`src/rtl/hdb3_encoder.sv`:
```
// Binary-to-HDB3 line encoder: 4-deep tag pipeline with 000V/B00V substitution,
// emitting registered dual-rail {plus, minus} symbols.
module hdb3_encoder (
    input  logic       i_clk,
    input  logic       i_rst,
    input  logic       i_en,
    input  logic       i_data,
    output logic [1:0] o_hdb3_code,
    output logic       o_valid,
    output logic       o_viol
);

    typedef enum logic [1:0] {
        T_ZERO = 2'd0,
        T_MARK = 2'd1,
        T_B    = 2'd2,
        T_V    = 2'd3
    } tag_t;

    tag_t       r_s0, r_s1, r_s2, r_s3;
    logic [1:0] r_zero_cnt;
    logic       r_parity;   // 1 = odd number of pulses since the last V
    logic       r_last;     // 1 = last pulse was plus
    logic [2:0] r_fill;

    logic       w_subst;
    tag_t       w_in_tag;
    tag_t       w_s3_next;
    logic [1:0] w_code;
    logic       w_viol;
    logic       w_last_next;
    logic       w_parity_next;
    logic [1:0] w_zero_cnt_next;

    always_comb begin
        w_code        = 2'b00;
        w_viol        = 1'b0;
        w_last_next   = r_last;
        w_parity_next = r_parity;
        case (r_s3)
            T_MARK, T_B: begin
                w_code        = r_last ? 2'b01 : 2'b10;
                w_last_next   = ~r_last;
                w_parity_next = ~r_parity;
            end
            T_V: begin
                w_code        = r_last ? 2'b10 : 2'b01;
                w_viol        = 1'b1;
                w_parity_next = 1'b0;
            end
            default: ;
        endcase

        // The parity after emitting old s3 is the effective parity for a
        // substitution decided on this same edge.
        w_subst   = !i_data && (r_zero_cnt == 2'd3);
        w_in_tag  = w_subst ? T_V : (i_data ? T_MARK : T_ZERO);
        w_s3_next = (w_subst && !w_parity_next) ? T_B : r_s2;

        if (i_data || w_subst) begin
            w_zero_cnt_next = 2'd0;
        end else begin
            w_zero_cnt_next = r_zero_cnt + 2'd1;
        end
    end

    always_ff @(posedge i_clk) begin
        if (i_rst) begin
            r_s0        <= T_ZERO;
            r_s1        <= T_ZERO;
            r_s2        <= T_ZERO;
            r_s3        <= T_ZERO;
            r_zero_cnt  <= '0;
            r_parity    <= 1'b0;
            r_last      <= 1'b0;
            r_fill      <= '0;
            o_hdb3_code <= '0;
            o_valid     <= 1'b0;
            o_viol      <= 1'b0;
        end else if (i_en) begin
            r_s0        <= w_in_tag;
            r_s1        <= r_s0;
            r_s2        <= r_s1;
            r_s3        <= w_s3_next;
            r_zero_cnt  <= w_zero_cnt_next;
            r_parity    <= w_parity_next;
            r_last      <= w_last_next;
            if (r_fill != 3'd4) begin
                r_fill <= r_fill + 3'd1;
            end
            o_hdb3_code <= w_code;
            o_valid     <= (r_fill >= 3'd3);
            o_viol      <= w_viol;
        end
    end

    always_ff @(posedge i_clk) begin
        assert (o_hdb3_code != 2'b11);
    end

endmodule

```
`config.mk`:
```
export PLATFORM = asap7
export DESIGN_NAME = hdb3_encoder
export DESIGN_NICKNAME = d
export VERILOG_FILES = /design/src/rtl/hdb3_encoder.sv
export SDC_FILE = /design/constraint.sdc
export NUM_CORES = 1
export LEC_CHECK = 0
export BUFFER_PORTS_ARGS = -buffer_cell BUFx2_ASAP7_75t_R
export CAP_MARGIN = 15
export CELL_PAD_IN_SITES_DETAIL_PLACEMENT = 1
export CELL_PAD_IN_SITES_GLOBAL_PLACEMENT = 1
export CORE_MARGIN = 1
export CORE_UTILIZATION = 46
export CORNER = BC
export CTS_CLUSTER_SIZE = 10
export DETAILED_ROUTE_END_ITERATION = 8
export HOLD_SLACK_MARGIN = 12.0
export PLACE_DENSITY = 0.86
export SLEW_MARGIN = 10
export SYNTH_ARGS = -nofsm -noshare
export SYNTH_HDL_FRONTEND = slang
export SYNTH_SLANG_ARGS = --single-unit
```
`constraint.sdc`:
```
# times in ps, capacitances in fF
create_clock -name i_clk -period 180 [get_ports i_clk]
set_clock_uncertainty 10 [all_clocks]
set_input_delay 18 -clock i_clk [delete_from_list [all_inputs] [get_ports i_clk]]
set_output_delay 18 -clock i_clk [all_outputs]
set_load 5 [all_outputs]
```
==> results of run 1 <==
## path summary, 6_finish.rpt
| path | from | endpoint | depth (start not counted) |
|---|---|---|---|
| min reg2reg | o_valid$_SDFFE_PP0P_ | o_valid$_SDFFE_PP0P_ | 1 |
| max reg2reg | r_s3[1]$_SDFFE_PP0P_ | o_hdb3_code[0]$_SDFFE_PP0P_ | 5 |
| max | r_s3[1]$_SDFFE_PP0P_ | o_hdb3_code[0]$_SDFFE_PP0P_ | 5 |
| min | i_data | r_zero_cnt[1]$_SDFFE_PP0P_ | 5 |
## through the flow
step           hold WS (ps)  cell area (µm²)  instances
2_1_floorplan          19.0             12.9         95
5_1_grt                14.3             15.2        150
3_5_place_dp           29.1             14.2        136
3_3_place_gp           28.7             14.2        136
4_1_cts                13.1             15.2        150
6_report               15.3             15.2        150
## layout make-up
type	count	area, µm²	share of cell area, %
inverter	15	0.714	4.70
multi-input combinational	55	6.12	40.3
timing repair buffer	19	1.41	9.31
tap	38	1.11	7.29
clock buffer	4	0.292	1.92
sequential	19	5.54	36.5
## cells by family after synthesis
| group | synth area share [%] |
|---|---|
| AOI/OAI and AO/OA | 23.4 |
| xor gates and xnor gates | 6.32 |
| and+or+nand+nor | 17.7 |
| DFF | 42.9 |
| buffers and inverters | 9.71 |
## power by group through the flow
stage	sequential [mW]	clock, mW	combinational (mW)
4_1_cts	0.179	0.0807	0.0538
6_report	0.179	0.0798	0.0541
3_3_place_gp	0.185	0	0.0477
5_1_grt	0.180	0.0868	0.0567
2_1_floorplan	0.183	0	0.0448
3_5_place_dp	0.185	0	0.0486
## flip-flops by register name (all words and copies together) (netlist names)
name,count
o_hdb3_code,2
o_valid,1
o_viol,1
r_fill,3
r_last,1
r_parity,1
r_s0,2
r_s1,2
r_s2,2
r_s3,2
r_zero_cnt,2
## worst max-delay path, delay by kind of cell, from the launching register on
family | cells | cell delay [ps]
AO/OA/AOI/OAI | 2 | 37
flip-flops | 1 | 54
buffers and inverters | 2 | 36
AND/OR/NAND/NOR | 1 | 23
## routing by layer
| layer | vias to the layer above | track usage, % |
|---|---|---|
| M6 | 0 | 0 |
| M3 | 23 | 13.3 |
| M5 | 0 | 3.07 |
| M7 | - | 0 |
| M4 | 9 | 1.62 |
| M1 | 348 | - |
| M2 | 475 | 11.8 |
## placed cells by master (no fill, tap or decap)
| master | netlist | routed |
|---|---|---|
| AOI21x1_ASAP7_75t_R | 1 | 1 |
| DFFHQNx1_ASAP7_75t_R | 19 | 19 |
| NAND2x1_ASAP7_75t_R | 6 | 6 |
| OA211x2_ASAP7_75t_R | 11 | 11 |
| XOR2x2_ASAP7_75t_R | 3 | 3 |
| OA21x2_ASAP7_75t_R | 5 | 5 |
| AND2x2_ASAP7_75t_R | 5 | 5 |
| AND3x1_ASAP7_75t_R | 4 | 4 |
| INVx5_ASAP7_75t_R | 1 | 1 |
| OR4x1_ASAP7_75t_R | 1 | 1 |
| NOR2x1_ASAP7_75t_R | 3 | 3 |
| BUFx3_ASAP7_75t_R | 2 | 2 |
| XNOR2x2_ASAP7_75t_R | 1 | 1 |
| XNOR2x1_ASAP7_75t_R | 1 | 1 |
| AOI211x1_ASAP7_75t_R | 5 | 5 |
| INVx1_ASAP7_75t_R | 14 | 14 |
| BUFx2_ASAP7_75t_R | 3 | 21 |
| OR3x1_ASAP7_75t_R | 7 | 7 |
| OAI21x1_ASAP7_75t_R | 2 | 2 |
==> results_dict.tcl, run 1 <==
set metrics [dict create \
    run_status "complete, no violations" \
    worst-slew-pin-transition_ps 58.4 \
    grt_overflow_total 0 \
    share_seq_of_total_power_pct 57.2 \
    power_frac_clock_pct 25.5 \
    rows 19 \
    cts-htree-levels 1 \
    buffer_ports.inserted 7 \
    holdCritPathClass "primary input to flop" \
    min_period_ps 167 \
    synth_top_cell_by_area "DFFHQNx1_ASAP7_75t_R" \
    synth_async_sr_flop_share_pct 0 \
    syn_avg_cell_area_um2 0.136 \
    routed_wire_length_per_instance_um 1.53 \
    cts_hold_buffers 10 \
    drt_pre_antenna_iters 2 \
    grt_pass1_wl_um 386 \
    core_um2 26.9 \
    grt_pass1_vias 855 \
    clock_tree.root_cell "BUFx2_ASAP7_75t_R" \
    timing.critical_path.required_ps 197 \
    die_height_um 7.30 \
    cp-start-kind "flop" \
    areaGrowthSynthToFinish_pct 17.6 \
    slew_headroom_pct 81.7 \
    start_util_pct 48.1 \
    synth.top_cell.area_share_pct 42.9 \
    synthTopCellsByArea "DFFHQNx1_ASAP7_75t_R 43%, OA211x2_ASAP7_75t_R 9.9%, AOI211x1_ASAP7_75t_R 6.8%" \
    worst_ir_drop_vdd_mv 9.01 \
    power.combinational.fraction_pct 17.3 \
    routed.top_layer "M5" \
    final.setup.worst_slack_ps 13.2 \
    cts.repair_timing.setup_buffer_count 0 \
    power.internal_mw 0.228 \
    yosysSeqAreaShare_pct 42.9 \
    setup_viol 0 \
    num_io_pins 8 \
    switching_power_mw 0.0849 \
    dp_worst_setup_slack_ps 18.0 \
    tritoncts "done" \
    critical_path_arrival_ps 184 \
    drt_wl_total_um 230 \
    worst_skew_pair.late_latency_ps 34 \
    route.detailed.drc 0 \
    r2r_setup_slack_ps 13 \
    globalRouteTotalUtil_pct 6.11 \
    routed-wl-m3_um 125 \
    period_share_pct 92.7 \
    setup_tns_ps 0 \
    post_route_cells_drive_above_1_share_pct 43.8 \
    gpl.final_weighted_congestion 0.458 \
    ctsLongestPathBuffers 2 \
    power_per_cell_area_nw_per_um2 20600 \
    synth_cell_area_um2 12.9 \
    chipWidth_um 7.30 \
    final.fill_count 203 \
    power.switching_fraction_pct 27.1 \
    cts_resized 0 \
    hold_violations 0 \
    synth_cell_type_count 20 \
    cp_max_stage_delay_ps 55 \
    wl_m2_um 84 \
    total_power_mw 0.313 \
    synth_most_common_cell "DFFHQNx1_ASAP7_75t_R" \
    cts_bufs_inserted 3 \
    drv_cap 0 \
    ys.warnings.count 1 \
    cell_with_the_largest_stage_delay_on_the_worst_path "DFFHQNx1_ASAP7_75t_R" \
    path_max_fanout 6 \
    m4WireLength_um 10 \
    clkTransAtPathRegs_ps 24 \
    post_synth_inst_count 95 \
    max_freq_mhz 6000 \
    max_slew_violations 0 \
    drt-vias-per-instance 5.70 \
    ys_ff_latch 19 \
    setup.worst_path.end_class "flop" \
    dr.first_iter.drc_count 11 \
    dp.final_hpwl_um 137 \
    synthFlopType "DFFHQNx1_ASAP7_75t_R" \
    final_nets 117 \
    leakagePower_nw 8.45 \
    critical_path.cell_chain "INVx1, OR3x1, OA211x2, AOI211x1, BUFx2" \
    maximum_number_of_pins_on_one_net_before_global_route_repair 19 \
    antenna_violating_nets_post_route 0 \
    clock_sink_count 19 \
    ys_top_cells_by_count "19 x DFFHQNx1_ASAP7_75t_R, 14 x INVx1_ASAP7_75t_R, 11 x OA211x2_ASAP7_75t_R" \
    die_area_um2 53.3 \
    rsz0062_at_grt "false" \
    synth.net_count 99 \
    final_core_util_pct 56.5 \
    critical_path_class "flop to flop" \
    num_antenna_cells 0 \
    dr_total_vias 855 \
]
No activity file was read; power rests on OpenSTA's default activity.
==> run 2, diff against run 1 <==
CORE_ASPECT_RATIO = 0.75   (was default)
CORE_UTILIZATION = 45   (was 46)
PLACE_DENSITY = 0.85   (was 0.86)
==> results_dict.tcl, run 2 (synthesis results as in run 1) <==
set metrics [dict create \
    slew_headroom_pct 82.1 \
    routed_wire_length_per_instance_um 1.52 \
    largest_register "r_fill" \
    dr_total_vias 831 \
    route.detailed.drc 0 \
    drv_cap 0 \
    cp_max_stage_delay_ps 54 \
    clock_sink_count 19 \
    post_route_cells_drive_above_1_share_pct 42.2 \
    critical_path_class "flop to flop" \
    worst_skew_pair.late_latency_ps 34 \
    cell_with_the_largest_stage_delay_on_the_worst_path "DFFHQNx1_ASAP7_75t_R" \
    setup.worst_path.end_class "flop" \
    core_um2 26.6 \
    wl_m2_um 94 \
    holdCritPathClass "primary input to flop" \
    largest_reg_flops 3 \
    die_area_um2 54.4 \
    ff_latch_area_um2 5.54 \
    setup_tns_ps 0 \
    dr.first_iter.drc_count 28 \
    grt_pass1_vias 852 \
    cts.repair_timing.setup_buffer_count 0 \
    grt_overflow_total 0 \
    multiInputGateArea_um2 6.12 \
    min_period_ps 168 \
    critical_path.cell_chain "INVx1, OR3x1, OA211x2, AOI211x1, BUFx2" \
    maximum_number_of_pins_on_one_net_before_global_route_repair 19 \
    cts-htree-levels 1 \
    max_freq_mhz 5970 \
    rsz0062_at_grt "false" \
    dp_worst_setup_slack_ps 18.6 \
    power_per_cell_area_nw_per_um2 22900 \
    holdWs_ps 15.5 \
    finish.cell_count_without_fillers 141 \
    cts_bufs_inserted 3 \
    grt_pass1_wl_um 371 \
    start_util_pct 48.6 \
    clkTransAtPathRegs_ps 25 \
    clock_tree.root_cell "BUFx2_ASAP7_75t_R" \
    drt_pre_antenna_iters 2 \
    total_power_mw 0.342 \
    worst_ir_drop_vdd_mv 4.82 \
    max_slew_violations 0 \
    final_nets 114 \
    num_antenna_cells 0 \
    ctsLongestPathBuffers 2 \
    gpl.final_weighted_congestion 0.479 \
    rows 16 \
    critical_path_arrival_ps 185 \
    tritoncts "done" \
    cp-start-kind "flop" \
    timing.critical_path.required_ps 197 \
    drt_wl_total_um 214 \
    routed-wl-m3_um 98 \
    m4WireLength_um 17 \
    most_common_cell_after_layout_fill_and_taps_aside "DFFHQNx1_ASAP7_75t_R" \
    die_height_um 6.64 \
    antenna_violating_nets_post_route 0 \
    globalRouteTotalUtil_pct 5.50 \
    num_io_pins 8 \
    cts_resized 0 \
    cts_hold_buffers 8 \
    areaGrowthSynthToFinish_pct 15.7 \
    setup_viol 0 \
    buffer_ports.inserted 7 \
    most-common-layout-cells "19 x DFFHQNx1_ASAP7_75t_R, 18 x BUFx2_ASAP7_75t_R, 14 x INVx1_ASAP7_75t_R" \
    hold_violations 0 \
    dpl.cell_count 129 \
    drt-vias-per-instance 5.89 \
    final.setup.worst_slack_ps 12.4 \
    path_max_fanout 6 \
    worst-slew-pin-transition_ps 57.2 \
    run_status "complete, no violations" \
    final.fill_count 196 \
    chipWidth_um 8.19 \
    dp.final_hpwl_um 148 \
    leakagePower_nw 8.48 \
    period_share_pct 93.1 \
]
run 2: per-stage QoR:
step | util [%] | area [µm²]
floorplan | - | 12.9
global placement | 52.3 | 13.9
detailed placement | 52.3 | 13.9
CTS | 56.2 | 14.9
global route | 56.2 | 14.9
finish | 56.2 | 14.9
run 2: worst max-delay path: cells and delay by family (launching register included):
| kind | cells | cell delay (ps) |
|---|---|---|
| flops | 1 | 54 |
| compound gates | 2 | 37 |
| buf+inv | 2 | 36 |
| simple gates | 1 | 23 |
run 2: metal layers:
metal,track usage [%],part of all wire (%)
M7,0,0
M6,0,0
M4,2.29,7.9
M5,1.09,1.4
M2,12.8,44
M3,10.7,46
run 2: report_power, final:
group          switching, mW  internal (mW)
Clock                 0.0511         0.0601
Combinational         0.0242         0.0277
Sequential           0.00991          0.169
Total                 0.0852          0.257
run 2: final timing paths:
path                                      startpoint                     endpoint  slack, ps  cells after the start
worst max-delay path            r_s3[1]$_SDFFE_PP0P_  o_hdb3_code[0]$_SDFFE_PP0P_         12                      5
worst min-delay path                          i_data   r_zero_cnt[1]$_SDFFE_PP0P_         15                      5
worst max register to register  r_s3[1]$_SDFFE_PP0P_  o_hdb3_code[0]$_SDFFE_PP0P_         12                      5
worst min register to register  o_valid$_SDFFE_PP0P_         o_valid$_SDFFE_PP0P_         33                      1
run 2: area by class of cell:
cell class                      count  area share [%]
Tap cell                           32            6.24
Timing Repair Buffer               16            7.90
Inverter                           15            4.78
Sequential cell                    19            37.1
Multi-Input combinational cell     55            41.0
Clock buffer                        4            3.02
==> run 3, diff against run 2 <==
SETUP_SLACK_MARGIN = 50.0   (was default)
==> results_dict.tcl, run 3 (synthesis results as in run 1) <==
set metrics [dict create \
    grt_use_m2_pct 11.2 \
    dr_total_vias 847 \
    slew_headroom_pct 81.9 \
    holdWs_ps 12.7 \
    routed_wire_length_per_instance_um 1.49 \
    maximum_number_of_pins_on_one_net_before_global_route_repair 19 \
    drv_cap 0 \
    drt_pre_antenna_iters 3 \
    cp-start-kind "flop" \
    worst-slew-pin-transition_ps 58.0 \
    chipWidth_um 8.19 \
    ctsLongestPathBuffers 2 \
    gr-max-usage-layer "M3" \
    buffer_ports.inserted 7 \
    leakagePower_nw 9.79 \
    globalRouteTotalUtil_pct 5.61 \
    grt_pass1_vias 875 \
    largest_reg_flops 3 \
    power_per_cell_area_nw_per_um2 20300 \
    dp.final_hpwl_um 138 \
    die_area_um2 54.4 \
    globalRoutem4Util_pct 2.44 \
    route.detailed.drc 0 \
    final_nets 122 \
    num_io_pins 8 \
    most-common-layout-cells "15 x DFFHQNx1_ASAP7_75t_R, 15 x BUFx3_ASAP7_75t_R, 13 x INVx1_ASAP7_75t_R, 13 x BUFx2_ASAP7_75t_R, 11 x OA211x2_ASAP7_75t_R" \
    period_share_pct 82.2 \
    hold_violations 0 \
    drt_wl_total_um 222 \
    grt_overflow_total 0 \
    grt_pass1_wl_um 377 \
    setup_viol 0 \
    antenna_violating_nets_post_route 0 \
    cts-htree-levels 1 \
    run_status "complete, no violations" \
    setup_tns_ps 0 \
    rows 16 \
    start_util_pct 48.6 \
    tritoncts "done" \
    drt-vias-per-instance 5.68 \
    path_max_fanout 6 \
    grt_use_m3_pct 11.9 \
    cts_bufs_inserted 3 \
    largest_register "r_fill" \
    die_height_um 6.64 \
    timing.critical_path.required_ps 199 \
    worst_skew_pair.late_latency_ps 34 \
    num_antenna_cells 0 \
    clock_sink_count 19 \
    critical_path_arrival_ps 167 \
    max_freq_mhz 6760 \
    setup.worst_path.end_class "flop" \
    clock_tree.root_cell "BUFx2_ASAP7_75t_R" \
    core_um2 26.6 \
    clkTransAtPathRegs_ps 25 \
    dr.first_iter.drc_count 4 \
    max_slew_violations 0 \
    areaGrowthSynthToFinish_pct 21.6 \
    rsz0062_at_grt "true" \
    critical_path_class "flop to flop" \
    min_period_ps 148 \
    worst_ir_drop_vdd_mv 3.41 \
    post_route_cells_drive_above_1_share_pct 50.4 \
    holdCritPathClass "primary input to flop" \
    gpl.final_weighted_congestion 0.465 \
]
[run 3: cell count changes in the layout (fill, tap and decap cells not counted), moves of 4 or more]
cell	before	now
DFFHQNx2_ASAP7_75t_R	0	4
DFFHQNx1_ASAP7_75t_R	19	15
BUFx3_ASAP7_75t_R	1	15
BUFx2_ASAP7_75t_R	18	13
[run 3: stage by stage]
step           setup slack, ps  power [mW]  area (µm²)  std cells  util (%)
5_1_grt                   29.8       0.325        15.7        149      59.0
2_1_floorplan             31.5       0.229        13.0         95         -
3_5_place_dp              17.2       0.234        14.0        129      52.6
6_report                  32.1       0.318        15.7        149      59.0
4_1_cts                   32.5       0.318        15.5        147      58.3
3_3_place_gp              19.8       0.233        14.0        129      52.6
[run 3: what timing repair did]
| item | CTS | global route |
|---|---|---|
| setup buffers | 8 | 2 |
| pin swaps | 4 | 4 |
| endpoints found under the hold margin | 9 | 0 |
| resized for setup | 6 | 1 |
| hold buffers | 6 | 0 |
| endpoints found under the setup margin | 11 | 12 |
[run 3: final cells by class]
type                            instances  area, µm²
Fill cell                             197       10.9
Multi-Input combinational cell         55       6.18
Sequential cell                        19       5.60
Timing Repair Buffer                   24       1.97
Tap cell                               32      0.933
Inverter                               15      0.729
Clock buffer                            4      0.292
[run 3: worst paths after layout]
check	from	to	slack, ps	depth (start not counted)
max	r_s3[0]$_SDFFE_PP0P_	r_last$_SDFFE_PP0P_	32	4
min	i_en	o_hdb3_code[0]$_SDFFE_PP0P_	13	4
max reg2reg	r_s3[0]$_SDFFE_PP0P_	r_last$_SDFFE_PP0P_	32	4
min reg2reg	r_s0[0]$_SDFFE_PP0P_	r_s0[0]$_SDFFE_PP0P_	33	1
[run 3: power by group]
part | internal, mW | switching (mW)
clock network | 0.0298 | 0.0504
registers | 0.170 | 0.00844
logic | 0.0327 | 0.0271
total | 0.232 | 0.0859
[run 3: critical path, cell delays in order, from the launching register on]
cell and delay [ps]:
DFFHQNx2_ASAP7_75t_R 56, XOR2x2_ASAP7_75t_R 29, AND2x4_ASAP7_75t_R 14, XNOR2x2_ASAP7_75t_R 20
AND2x2_ASAP7_75t_R 14
[run 3: routing by layer]
metal	wire length [µm]	share of wire, %
M5	6	2.7
M2	88	40
M7	0	0
M3	117	53
M4	9	4.1
M6	0	0
